This design was run with a modified .lib file in place of the original IHP SG13G2 PDK's. Gate delays, capacitances and power were changed (see the excerpt below), so these are not the results of the original IHP SG13G2. The PDK's .lef, .gds and wire RC files are unchanged.

File: src/rtl/dmem_arb_pkg.sv
// Shared encodings for the data-memory arbiter: FSM state codes and requester IDs.
package dmem_arb_pkg;

   localparam logic [1:0] ST_IDLE   = 2'd0;
   localparam logic [1:0] ST_ACCESS = 2'd1;
   localparam logic [1:0] ST_DONE   = 2'd2;

   localparam logic PORT_CPU = 1'b0;
   localparam logic PORT_DMA = 1'b1;

   typedef enum logic [1:0] {
      S_IDLE   = ST_IDLE,
      S_ACCESS = ST_ACCESS,
      S_DONE   = ST_DONE
   } state_t;

endpackage

File: src/rtl/rr_arbiter_2.sv
// Combinational two-way round-robin winner select with a per-port exclude mask.
module rr_arbiter_2
   import dmem_arb_pkg::*;
(
   input  logic [1:0] i_req,
   input  logic       i_last_grant,
   input  logic [1:0] i_exclude,
   output logic       o_winner,
   output logic       o_valid
);

   logic [1:0] w_req;

   assign w_req   = i_req & ~i_exclude;
   assign o_valid = |w_req;

   always_comb begin
      o_winner = PORT_CPU;
      if (w_req == 2'b11) begin
         o_winner = ~i_last_grant;
      end else if (w_req[1]) begin
         o_winner = PORT_DMA;
      end
   end

endmodule

File: src/rtl/dmem_arbiter.sv
// Round-robin arbiter/sequencer between a CPU port and a DMA port in front of datamemory.
module dmem_arbiter
   import dmem_arb_pkg::*;
#(
   parameter int DATA_WIDTH = 32,
   parameter int ADDR_WIDTH = 10
) (
   input  logic                  clk,
   input  logic                  rst,
   input  logic                  m0_req,
   input  logic                  m0_we,
   input  logic [ADDR_WIDTH-1:0] m0_addr,
   input  logic [DATA_WIDTH-1:0] m0_wdata,
   output logic                  m0_ack,
   output logic [DATA_WIDTH-1:0] m0_rdata,
   input  logic                  m1_req,
   input  logic                  m1_we,
   input  logic [ADDR_WIDTH-1:0] m1_addr,
   input  logic [DATA_WIDTH-1:0] m1_wdata,
   output logic                  m1_ack,
   output logic [DATA_WIDTH-1:0] m1_rdata,
   output logic [ADDR_WIDTH-1:0] mem_address,
   output logic                  mem_we,
   output logic [DATA_WIDTH-1:0] mem_in,
   input  logic [DATA_WIDTH-1:0] mem_out,
   output logic                  busy
);

   state_t                r_state, w_state_nxt;
   logic                  r_grant, r_last_grant, r_we;
   logic [ADDR_WIDTH-1:0] r_addr;
   logic [DATA_WIDTH-1:0] r_wdata;
   logic                  w_win, w_valid, w_load, w_done;
   logic [1:0]            w_excl;
   logic [DATA_WIDTH-1:0] w_rd;

   // The port being acked in DONE must not win again off its still-high req.
   assign w_excl = (r_state == S_DONE) ? (r_grant ? 2'b10 : 2'b01) : 2'b00;

   rr_arbiter_2 u_rr (
      .i_req       ({m1_req, m0_req}),
      .i_last_grant(r_last_grant),
      .i_exclude   (w_excl),
      .o_winner    (w_win),
      .o_valid     (w_valid)
   );

   always_comb begin
      w_state_nxt = r_state;
      w_load      = 1'b0;
      case (r_state)
         S_IDLE: begin
            if (w_valid) begin
               w_state_nxt = S_ACCESS;
               w_load      = 1'b1;
            end
         end
         S_ACCESS: w_state_nxt = S_DONE;
         S_DONE: begin
            if (w_valid) begin
               w_state_nxt = S_ACCESS;
               w_load      = 1'b1;
            end else begin
               w_state_nxt = S_IDLE;
            end
         end
         default: w_state_nxt = S_IDLE;
      endcase
   end

   // Request fields are latched at grant so a dropped req still completes cleanly.
   always_ff @(posedge clk or posedge rst) begin
      if (rst) begin
         r_state      <= S_IDLE;
         r_grant      <= PORT_CPU;
         r_last_grant <= PORT_DMA;
         r_we         <= 1'b0;
         r_addr       <= '0;
         r_wdata      <= '0;
      end else begin
         r_state <= w_state_nxt;
         if (w_load) begin
            r_grant <= w_win;
            r_we    <= w_win ? m1_we : m0_we;
            r_addr  <= w_win ? m1_addr : m0_addr;
            r_wdata <= w_win ? m1_wdata : m0_wdata;
         end
         if (r_state == S_DONE) begin
            r_last_grant <= r_grant;
         end
      end
   end

   assign w_done      = (r_state == S_DONE);
   assign m0_ack      = w_done & ~r_grant;
   assign m1_ack      = w_done & r_grant;
   assign w_rd        = (w_done && !r_we) ? mem_out : '0;
   assign m0_rdata    = m0_ack ? w_rd : '0;
   assign m1_rdata    = m1_ack ? w_rd : '0;
   assign mem_we      = (r_state == S_ACCESS) & r_we;
   assign mem_address = r_addr;
   assign mem_in      = r_wdata;
   assign busy        = (r_state != S_IDLE);

endmodule

File: config.mk
export PLATFORM = ihp-sg13g2
export DESIGN_NAME = dmem_arbiter
export DESIGN_NICKNAME = d
export VERILOG_FILES = /design/src/rtl/dmem_arb_pkg.sv /design/src/rtl/rr_arbiter_2.sv /design/src/rtl/dmem_arbiter.sv
export SDC_FILE = /design/constraint.sdc
export NUM_CORES = 1
export LEC_CHECK = 0
export BUFFER_PORTS_ARGS = -buffer_cell sg13g2_buf_4
export CELL_PAD_IN_SITES_DETAIL_PLACEMENT = 1
export CELL_PAD_IN_SITES_GLOBAL_PLACEMENT = 1
export CORE_MARGIN = 20
export CORE_UTILIZATION = 25
export DETAILED_ROUTE_END_ITERATION = 6
export LIB_FILES = /design/modified/sg13g2_stdcell_typ_1p20V_25C.lib
export PLACE_DENSITY_LB_ADDON = 0.1
export SYNTH_ARGS = -nofsm -noshare
export SYNTH_HDL_FRONTEND = slang
export SYNTH_HIERARCHICAL = 1
export SYNTH_SLANG_ARGS = --single-unit
File: constraint.sdc
create_clock -name clk -period 1.2 [get_ports clk]
set_input_delay 0.12 -clock clk [delete_from_list [all_inputs] [get_ports clk]]
set_output_delay 0.12 -clock clk [all_outputs]
set_load 0.01 [all_outputs]
File: ihp-sg13g2_excerpts/config.mk
# Some lines of ihp-sg13g2/config.mk
# A value set with ?= is a default, which the design's own settings replace.
export DONT_USE_CELLS += \
sg13g2_lgcp_1 \
sg13g2_sighold \
sg13g2_slgcp_1 \
sg13g2_dfrbp_2
export IO_PLACER_V ?= Metal2
export IO_PLACER_H ?= Metal3
export CORE_MARGIN ?= 17.5
export PLACE_DENSITY ?= 0.65
export MIN_ROUTING_LAYER    ?= Metal2
export MAX_ROUTING_LAYER    ?= Metal5
File: ihp-sg13g2_excerpts/tech.lef
# Some lines of ihp-sg13g2/lef/sg13g2_tech.lef
LAYER Metal1
  TYPE ROUTING ;
  DIRECTION HORIZONTAL ;
  PITCH 0.42 ;
  WIDTH 0.16 ;
END Metal1
LAYER Metal2
  TYPE ROUTING ;
  DIRECTION VERTICAL ;
  PITCH 0.48 ;
  WIDTH 0.20 ;
END Metal2
LAYER Metal3
  TYPE ROUTING ;
  DIRECTION HORIZONTAL ;
  PITCH 0.42 ;
  WIDTH 0.20 ;
END Metal3
LAYER Metal4
  TYPE ROUTING ;
  DIRECTION VERTICAL ;
  PITCH 0.48 ;
  WIDTH 0.20 ;
END Metal4
LAYER Metal5
  TYPE ROUTING ;
  DIRECTION HORIZONTAL ;
  PITCH 0.42 ;
  WIDTH 0.20 ;
END Metal5
# Some lines of ihp-sg13g2/lef/sg13g2_stdcell.lef
SITE CoreSite
  CLASS CORE ;
  SIZE 0.48 BY 3.78 ;
END CoreSite
File: ihp-sg13g2_excerpts/setRC.tcl
# Some lines of ihp-sg13g2/setRC.tcl
# Resistance in kohm and capacitance in pF, per um of wire. Final timing uses extracted values instead.
set_layer_rc -layer Metal2 -resistance 2.53519E-03 -capacitance 1.69121E-04
set_layer_rc -layer Metal3 -resistance 1.54329E-03 -capacitance 1.82832E-04
set_layer_rc -layer Metal4 -resistance 6.31424E-04 -capacitance 1.66454E-04
set_layer_rc -layer Metal5 -resistance 6.84051E-04 -capacitance 8.57431E-05
set_wire_rc -signal -resistance 2.07259E-03 -capacitance 1.73072E-04
set_wire_rc -clock -resistance 2.48603E-03 -capacitance 1.44812E-04
File: ihp-sg13g2_excerpts/modified/cells.lib
/* modified .lib: these are not the original PDK's values */
/* Excerpt of the modified library that the flow read. Cells: for some kinds of gate, the type with
   the most total area after synthesis. Some cells of the worst setup path after synthesis are
   included. Some of that path's arcs have their delay table, with only the index points near the
   path's slews and loads. Where several tables fit an arc's edges, the slowest sets its delay;
   tables that set no delay on this path are left out. The other tables are samples, cut to their
   first index points. Other cells, attributes and tables are omitted. */
/* /design/modified/sg13g2_stdcell_typ_1p20V_25C.lib (modified) */
library (sg13g2_stdcell_typ_1p20V_25C) {
  delay_model : table_lookup;
  capacitive_load_unit (1,pf);
  leakage_power_unit : "1pW";
  time_unit : "1ns";
  voltage_unit : "1V";
  nom_voltage : 1.2;
  power_lut_template (POWER_7x7ds1) {
    variable_1 : input_transition_time;
    variable_2 : total_output_net_capacitance;
  }
  lu_table_template (TIMING_DELAY_7x7ds1) {
    variable_1 : input_net_transition;
    variable_2 : total_output_net_capacitance;
  }
  power_lut_template (passive_POWER_7x1ds1) {
    variable_1 : input_transition_time;
  }
  cell (sg13g2_a21oi_2) {
    area : 14.5152;
    cell_leakage_power : 144.236;
    pin (Y) {
      direction : "output";
      function : "!((A1*A2)+B1)";
      timing () {
        related_pin : "B1";
        timing_sense : negative_unate;
        timing_type : combinational;
        when : "(A1 * !A2)";
        cell_rise (TIMING_DELAY_7x7ds1) {
          index_1 ("0.0186, 0.0966, 0.174");
          index_2 ("0.001, 0.0468");
          values ( \
            "0.0341693, 0.150618", \
            "0.0561462, 0.180569", \
            "0.0689936, 0.209385" \
          );
        }
      }
    }
    pin (A1) {
      direction : "input";
      capacitance : 0.00621995;
      rise_capacitance : 0.00616118;
      fall_capacitance : 0.00627872;
    }
    pin (A2) {
      direction : "input";
      capacitance : 0.0065059;
      rise_capacitance : 0.00660336;
      fall_capacitance : 0.00640844;
    }
    pin (B1) {
      direction : "input";
      capacitance : 0.00603492;
      rise_capacitance : 0.00618637;
      fall_capacitance : 0.00588346;
    }
  }
  cell (sg13g2_and4_1) {
    area : 14.5152;
    cell_leakage_power : 153.428;
    pin (X) {
      direction : "output";
      function : "(A*B*C*D)";
      timing () {
        related_pin : "A";
        timing_sense : positive_unate;
        timing_type : combinational;
        cell_rise (TIMING_DELAY_7x7ds1) {
          index_1 ("0.0186, 0.0966");
          index_2 ("0.001, 0.0234");
          values ( \
            "0.133126, 0.23008", \
            "0.168316, 0.266073" \
          );
        }
      }
      internal_power () {
        related_pin : "D";
        rise_power (POWER_7x7ds1) {
          index_1 ("0.0186, 0.0966");
          index_2 ("0.001, 0.0234");
          values ( \
            "0.0103181, 0.010561", \
            "0.0101175, 0.0104229" \
          );
        }
      }
    }
    pin (A) {
      direction : "input";
      capacitance : 0.00341247;
      rise_capacitance : 0.00339322;
      fall_capacitance : 0.00343172;
    }
    pin (B) {
      direction : "input";
      capacitance : 0.00359394;
      rise_capacitance : 0.00364357;
      fall_capacitance : 0.00354429;
    }
    pin (C) {
      direction : "input";
      capacitance : 0.00358731;
      rise_capacitance : 0.00365036;
      fall_capacitance : 0.00352427;
    }
    pin (D) {
      direction : "input";
      capacitance : 0.00359878;
      rise_capacitance : 0.00367541;
      fall_capacitance : 0.00352212;
    }
  }
  cell (sg13g2_buf_2) {
    area : 9.072;
    cell_leakage_power : 170.652;
    pin (X) {
      direction : "output";
      function : "A";
      timing () {
        related_pin : "A";
        timing_sense : positive_unate;
        timing_type : combinational;
        cell_rise (TIMING_DELAY_7x7ds1) {
          index_1 ("0.0186, 0.0966");
          index_2 ("0.001, 0.0468, 0.078");
          values ( \
            "0.0465367, 0.104748, 0.141073", \
            "0.077612, 0.13672, 0.173005" \
          );
        }
      }
    }
    pin (A) {
      direction : "input";
      capacitance : 0.00385031;
      rise_capacitance : 0.00391461;
      fall_capacitance : 0.00378601;
    }
  }
  cell (sg13g2_dfrbpq_1) {
    area : 48.9888;
    cell_leakage_power : 398.202;
    pin (Q) {
      direction : "output";
      function : "IQ";
      timing () {
        related_pin : "CLK";
        timing_sense : non_unate;
        timing_type : rising_edge;
        cell_fall (TIMING_DELAY_7x7ds1) {
          index_1 ("0.0186, 0.0966");
          index_2 ("0.001, 0.0234, 0.039");
          values ( \
            "0.145028, 0.196571, 0.229107", \
            "0.18038, 0.232042, 0.264707" \
          );
        }
      }
    }
    pin (CLK) {
      direction : "input";
      capacitance : 0.00396064;
      rise_capacitance : 0.00424617;
      fall_capacitance : 0.00362752;
      internal_power () {
        rise_power (passive_POWER_7x1ds1) {
          index_1 ("0.0186, 0.0966, 0.174");
          values ( \
            "0.0058548, 0.00565007, 0.00566406" \
          );
        }
      }
    }
    pin (D) {
      direction : "input";
      capacitance : 0.00203006;
      rise_capacitance : 0.00201563;
      fall_capacitance : 0.0020445;
    }
    pin (RESET_B) {
      direction : "input";
      capacitance : 0.00727392;
      rise_capacitance : 0.00728812;
      fall_capacitance : 0.00726208;
    }
    ff (IQ,IQN) {
      clear : "RESET_B'";
      clocked_on : "CLK";
      next_state : "D";
    }
  }
  cell (sg13g2_inv_1) {
    area : 5.4432;
    cell_leakage_power : 35.9118;
    pin (Y) {
      direction : "output";
      function : "!(A)";
      timing () {
        related_pin : "A";
        timing_sense : negative_unate;
        timing_type : combinational;
        cell_rise (TIMING_DELAY_7x7ds1) {
          index_1 ("0.0186, 0.0966");
          index_2 ("0.0234, 0.039, 0.0648");
          values ( \
            "0.0594278, 0.0896959, 0.13966", \
            "0.0891653, 0.120639, 0.170766" \
          );
        }
      }
    }
    pin (A) {
      direction : "input";
      capacitance : 0.00355564;
      rise_capacitance : 0.00361981;
      fall_capacitance : 0.00349148;
    }
  }
  cell (sg13g2_mux2_1) {
    area : 18.144;
    cell_leakage_power : 253.729;
    pin (X) {
      direction : "output";
      function : "(!S*A0)+(S*A1)";
      timing () {
        related_pin : "A1";
        timing_sense : positive_unate;
        timing_type : combinational;
        cell_fall (TIMING_DELAY_7x7ds1) {
          index_1 ("0.0186, 0.0966");
          index_2 ("0.001, 0.0234");
          values ( \
            "0.0775948, 0.137414", \
            "0.10294, 0.16355" \
          );
        }
      }
      internal_power () {
        related_pin : "S";
        rise_power (POWER_7x7ds1) {
          index_1 ("0.0186, 0.0966, 0.174");
          index_2 ("0.001, 0.0234");
          values ( \
            "0.00490146, 0.00510698", \
            "0.00485213, 0.00504723", \
            "0.00483528, 0.00499215" \
          );
        }
      }
    }
    pin (A0) {
      direction : "input";
      capacitance : 0.00300299;
      rise_capacitance : 0.00304885;
      fall_capacitance : 0.00295713;
    }
    pin (A1) {
      direction : "input";
      capacitance : 0.00311538;
      rise_capacitance : 0.00316105;
      fall_capacitance : 0.00306971;
    }
    pin (S) {
      direction : "input";
      capacitance : 0.00545433;
      rise_capacitance : 0.00550432;
      fall_capacitance : 0.00540435;
    }
  }
  cell (sg13g2_nand2b_1) {
    area : 9.072;
    cell_leakage_power : 68.1675;
    pin (Y) {
      direction : "output";
      function : "!(!A_N*B)";
    }
    pin (A_N) {
      direction : "input";
      capacitance : 0.00322874;
      rise_capacitance : 0.00327182;
      fall_capacitance : 0.00318565;
    }
    pin (B) {
      direction : "input";
      capacitance : 0.00435653;
      rise_capacitance : 0.00452694;
      fall_capacitance : 0.00418614;
    }
  }
  cell (sg13g2_nand2b_2) {
    area : 14.5152;
    pin (Y) {
      direction : "output";
      function : "!(!A_N*B)";
      timing () {
        related_pin : "A_N";
        timing_sense : positive_unate;
        timing_type : combinational;
        cell_fall (TIMING_DELAY_7x7ds1) {
          index_1 ("0.0186, 0.0966, 0.174");
          index_2 ("0.001, 0.0468, 0.078");
          values ( \
            "0.0732658, 0.163763, 0.221827", \
            "0.106477, 0.197169, 0.255308", \
            "0.129229, 0.221037, 0.279198" \
          );
        }
      }
    }
    pin (A_N) {
      direction : "input";
      capacitance : 0.00316754;
      rise_capacitance : 0.00321421;
      fall_capacitance : 0.00312088;
    }
    pin (B) {
      direction : "input";
      capacitance : 0.00808655;
      rise_capacitance : 0.00822007;
      fall_capacitance : 0.00795303;
    }
  }
  cell (sg13g2_nor2_1) {
    area : 7.2576;
    pin (Y) {
      direction : "output";
      function : "!(A+B)";
      timing () {
        related_pin : "A";
        timing_sense : negative_unate;
        timing_type : combinational;
        cell_fall (TIMING_DELAY_7x7ds1) {
          index_1 ("0.0186, 0.0966, 0.174");
          index_2 ("0.001, 0.0234");
          values ( \
            "0.0186088, 0.056728", \
            "0.0380632, 0.0912028", \
            "0.0492195, 0.117397" \
          );
        }
      }
    }
    pin (A) {
      direction : "input";
      capacitance : 0.00443939;
      rise_capacitance : 0.00439778;
      fall_capacitance : 0.004481;
    }
    pin (B) {
      direction : "input";
      capacitance : 0.00426183;
      rise_capacitance : 0.00436944;
      fall_capacitance : 0.0041542;
    }
  }
  cell (sg13g2_nor4_1) {
    area : 10.8864;
    cell_leakage_power : 79.8094;
    pin (Y) {
      direction : "output";
      function : "!(A+B+C+D)";
    }
    pin (A) {
      direction : "input";
      capacitance : 0.00436065;
      rise_capacitance : 0.0043105;
      fall_capacitance : 0.00441079;
    }
    pin (B) {
      direction : "input";
      capacitance : 0.00438438;
      rise_capacitance : 0.00437105;
      fall_capacitance : 0.0043977;
    }
    pin (C) {
      direction : "input";
      capacitance : 0.0043396;
      rise_capacitance : 0.00435981;
      fall_capacitance : 0.00431938;
    }
    pin (D) {
      direction : "input";
      capacitance : 0.00413558;
      rise_capacitance : 0.00426971;
      fall_capacitance : 0.00400147;
    }
  }
  cell (sg13g2_or2_1) {
    area : 9.072;
    cell_leakage_power : 71.2349;
    pin (X) {
      direction : "output";
      function : "(A+B)";
      timing () {
        related_pin : "A";
        timing_sense : positive_unate;
        timing_type : combinational;
        cell_rise (TIMING_DELAY_7x7ds1) {
          index_1 ("0.0186, 0.0966");
          index_2 ("0.001, 0.0234");
          values ( \
            "0.0636944, 0.138245", \
            "0.105689, 0.180832" \
          );
        }
      }
    }
    pin (A) {
      direction : "input";
      capacitance : 0.0029625;
      rise_capacitance : 0.00295116;
      fall_capacitance : 0.00297383;
    }
    pin (B) {
      direction : "input";
      capacitance : 0.00275654;
      rise_capacitance : 0.00281875;
      fall_capacitance : 0.00269432;
    }
  }
}
# results with the modified .lib
# Cells and area after synthesis, for the excerpt's cell types
synth_cell_usage:
  columns: ["cell_type", "count", "area_um2"]
  rows:
  - ["dfrbpq_1", 47, 2302.5]
  - ["mux2_1", 88, 1596.7]
  - ["and4_1", 46, 667.7]
  - ["nor4_1", 18, 196.0]
  - ["buf_2", 19, 172.4]
  - ["inv_1", 12, 65.3]
  - ["nand2b_1", 3, 27.2]
  - ["a21oi_2", 1, 14.5]
  - ["nand2b_2", 1, 14.5]
  - ["nor2_1", 2, 14.5]
  - ["or2_1", 1, 9.1]
  - ["types not in the excerpt (5)", 16, 130.6]
  - ["all cells", 254, 5211.0]

# Worst setup path after synthesis, arc by arc
# Ideal clock, no wire load.
synth_launch:
  path_kind: "register -> register"
  launch_clk_at_ns: 0.0000
synth_path_arcs:
  columns: ["cell_type", "pins", "edges", "input_transition_ns", "load_pF", "cell_delay_ns"]
  rows:
  - ["dfrbpq_1", "CLK->Q", "rise->fall", 0.0000, 0.0038, 0.1430]
  - ["buf_2", "A->X", "fall->fall", 0.0211, 0.0271, 0.0807]
  - ["inv_1", "A->Y", "fall->rise", 0.0444, 0.0248, 0.0720]
  - ["buf_1", "A->X", "rise->rise", 0.0765, 0.0437, 0.1638]
  - ["nor2_1", "A->Y", "rise->fall", 0.1542, 0.0131, 0.0812]
  - ["nand2b_2", "A_N->Y", "fall->fall", 0.0564, 0.0101, 0.1073]
  - ["a21oi_2", "B1->Y", "fall->rise", 0.0401, 0.0039, 0.0478]
  - ["buf_2", "A->X", "rise->rise", 0.0390, 0.0377, 0.1014]
  - ["buf_2", "A->X", "rise->rise", 0.0719, 0.0550, 0.1362]
  - ["mux2_1", "S->X", "rise->fall", 0.1004, 0.0031, 0.1433]
  - ["mux2_1", "A1->X", "fall->fall", 0.0280, 0.0020, 0.0834]
synth_capture:
  arrival_time_ns: 1.1601
  t_required_ns: 1.0871
  setup_slack_ns: -0.0730

# results with the modified .lib
==> qor.txt <==
Setup Viol. Count Final: 0
clock skew: 2.630 ps
Rows: 37
die height: 184.4 microns
WL per Instance: 35.46 microns
drt drc: 0
final cell count without fillers: 527
Min-Delay Path Depth: 3
FF+latch count, synth: 47
Synth Cell Area: 0.005211 sq mm
crit path launch: r_state[0]
cts hold-fix bufs: 0
cell mode on critical path: buf_4
Synth area leader: dfrbpq_1
pins over their fanout limit: 0
Max Cap Viol: 0
Hold EP: mem_address[8]
CP startpoint kind: flop
first-pass GRT wire length: 26600 microns
Clock Sinks: 47
Crit Path Class: flop to output pin
Max Fclk: 876.5 MHz
max-slew violations: 0
slowest CP cell: and4_1
Clk Latency, worst-skew pair: 160 ps
antenna violations before repair: 0
CP cell instances: buf_4 -> nor2_2 -> buf_8 -> buf_2 -> and4_1 -> buf_4
Metal4 routed wirelength: 105 microns
Synth cell types: 16
reg2reg path depth: 8
RR Startpoint: r_state[0]
most instantiated library cell after synthesis: mux2_1
antenna violation net count after detailed routing: 0
Initial Util: 0.2587
RSZ-0062 raised after global routing: no
Worst-path clk slew: 30 ps
Top FF cell, synth: dfrbpq_1
Hold WC Path Type: input port to flop
status: finished clean
Routability Congestion: 0.5712
Die ar.: 0.03399 sq mm
maximum fanout along the worst path: 8
crit-path max cell delay: 210 ps
share of the synthesized area in the top cell type: 0.4419
vias in the first global route: 3312
io pins: 232
min-delay src: m1_addr[8]
Mean Syn Cell Area: 20.52 sq um
Post-Place Cells: 513
Slew Limit Headroom: 0.9025
Die X-Extent: 184.4 microns
GRT Residual Overflow: 0
Final Hold Fails: 0
commonest cells in the synthesized netlist: 88 x mux2_1, 47 x dfrbpq_1, 46 x and4_1, 19 x buf_2, 18 x nor4_1
H-tree depth: 3
power per cell area: 730.2 mW/mm^2
CTS Root Cell: buf_8
post-layout power: 6.696 mW
Iter 0 DRT Violations: 105
R2R Setup Slk: 90 ps
Max IR drop VDD: 0.005896 V
detailed-route wire length: 18690 microns
Tcrit/Tclk final: 0.9507
post-DR vias/cell: 5.537
Worst Path Required: 1080 ps
WL Metal3: 9300 microns
CP Capture Type: output pin
DR vias: 2918
diodes inserted: 0
Longest Clk Path Bufs: 2
fraction of layout instances using a drive strength above 1: 0.5389
Worst R2R End: mem_in[6]
Initial DRT Pass Iterations: 4
area post-placement: 0.008842 sq mm
Slew @ Worst Pin: 244.4 ps
I/O Buffers: 231
Post-Synthesis Cells: 254
Seq/Total Area, Yosys: 0.4419
top post-synthesis cells by area: dfrbpq_1 44%, mux2_1 31%, and4_1 13%
Max Used Layer: Metal4
Area Overhead vs Synth: 75.97%
Core Area: 0.02014 sq mm
Design Area, Final: 0.009170 sq mm
Final min period: 1141 ps
largest net degree at the start of global routing: 9
Critical Path AT: 1020 ps
Leakage: 543.5 nW
post-DP HPWL: 16450 microns
# nets final: 650
Tapcell Cnt: 0
Syn Nets: 376
GR Util All Layers: 0.07236
cts bufs inserted: 9
WHS: 200.9 ps
Yosys warning total: 4
Metal2 WL: 9283 microns
CTS tree: built
==> how the worst max path moves through the flow <==
stage / end / slack [ps] / cells past startpoint
after floorplan: r_we / -10 / 10
final: m1_rdata[15] / 60 / 6
after CTS: m1_rdata[15] / 5 / 6
after detailed placement: r_we / -50 / 8
after global placement: mem_in[18] / 60 / 7
after global routing: mem_address[4] / 0.9 / 7
==> metrics by stage <==
step                      TNS, ps    util  setup WS (ps)
after detailed placement   -330.0  0.4390         -50.32
after CTS                       0  0.4514          5.362
final                           0  0.4553          59.11
after global placement          0  0.4386          57.43
after global routing            0  0.4553         0.8874
after floorplan            -402.0       -         -11.22
==> worst max-delay path, delay by kind of cell (launching register included) <==
kind	cells	cell delay, ps
DFF	1	170
buffers and inverters	4	370
and+or+nand+nor	2	320
==> repair_timing <==
action / in CTS / in global routing
gates resized for setup: 7 / 18
pin swaps: 1 / 9
setup endpoints to repair: 48 / 91
endpoints found under the hold margin: 0 / 0
setup buffers: 2 / 2
==> report_power, final <==
group	internal (mW)	switching [mW]
logic	1.84	1.77
clock network	0.536	0.500
registers	1.69	0.360
==> layout by cell type (no fill, tap or decap) <==
master | Yosys | final
and2_1 | 1 | 1
mux2_1 | 88 | 88
or2_1 | 1 | 1
nor4_2 | 0 | 1
inv_1 | 12 | 12
dfrbpq_2 | 0 | 1
nor2_1 | 2 | 1
buf_1 | 11 | 27
dfrbpq_1 | 47 | 46
buf_2 | 19 | 24
nand2b_2 | 1 | 2
nor2b_1 | 2 | 2
nor2b_2 | 1 | 1
nor2_2 | 1 | 2
buf_4 | 0 | 239
a21oi_2 | 1 | 1
buf_8 | 0 | 13
and4_1 | 46 | 46
nor4_1 | 18 | 17
nand2b_1 | 3 | 2
==> cell families (layout without fill, tap and decap cells) <==
kind of cell / after synthesis / in the layout / synth area share
AOI/OAI and AO/OA: 1 / 1 / 0.002786
buffers and inverters: 42 / 315 / 0.06093
DFF: 47 / 47 / 0.4419
muxes: 88 / 88 / 0.3064
and+or+nand+nor: 76 / 76 / 0.1880
==> routing by layer <==
| layer | vias up | GRT usage |
|---|---|---|
| Metal5 | - | 0 |
| Metal2 | 1358 | 0.1679 |
| Metal1 | 1539 | - |
| Metal3 | 21 | 0.1259 |
| Metal4 | 0 | 0 |
==> state kept, by name (all words and copies together), names as in the netlist <==
register and count:
mem_address 10, r_we 1, r_state 2, mem_in 32, r_last_grant 1, r_grant 1
==> final cells by class <==
class / count / area [sq um]
fill: 1337 / 10970
inverter: 12 / 65.32
clock buffer: 10 / 221.4
timing repair buffer: 293 / 3968
sequential: 47 / 2304
multi-input combinational: 165 / 2611
No activity file was read; power rests on OpenSTA's default activity.
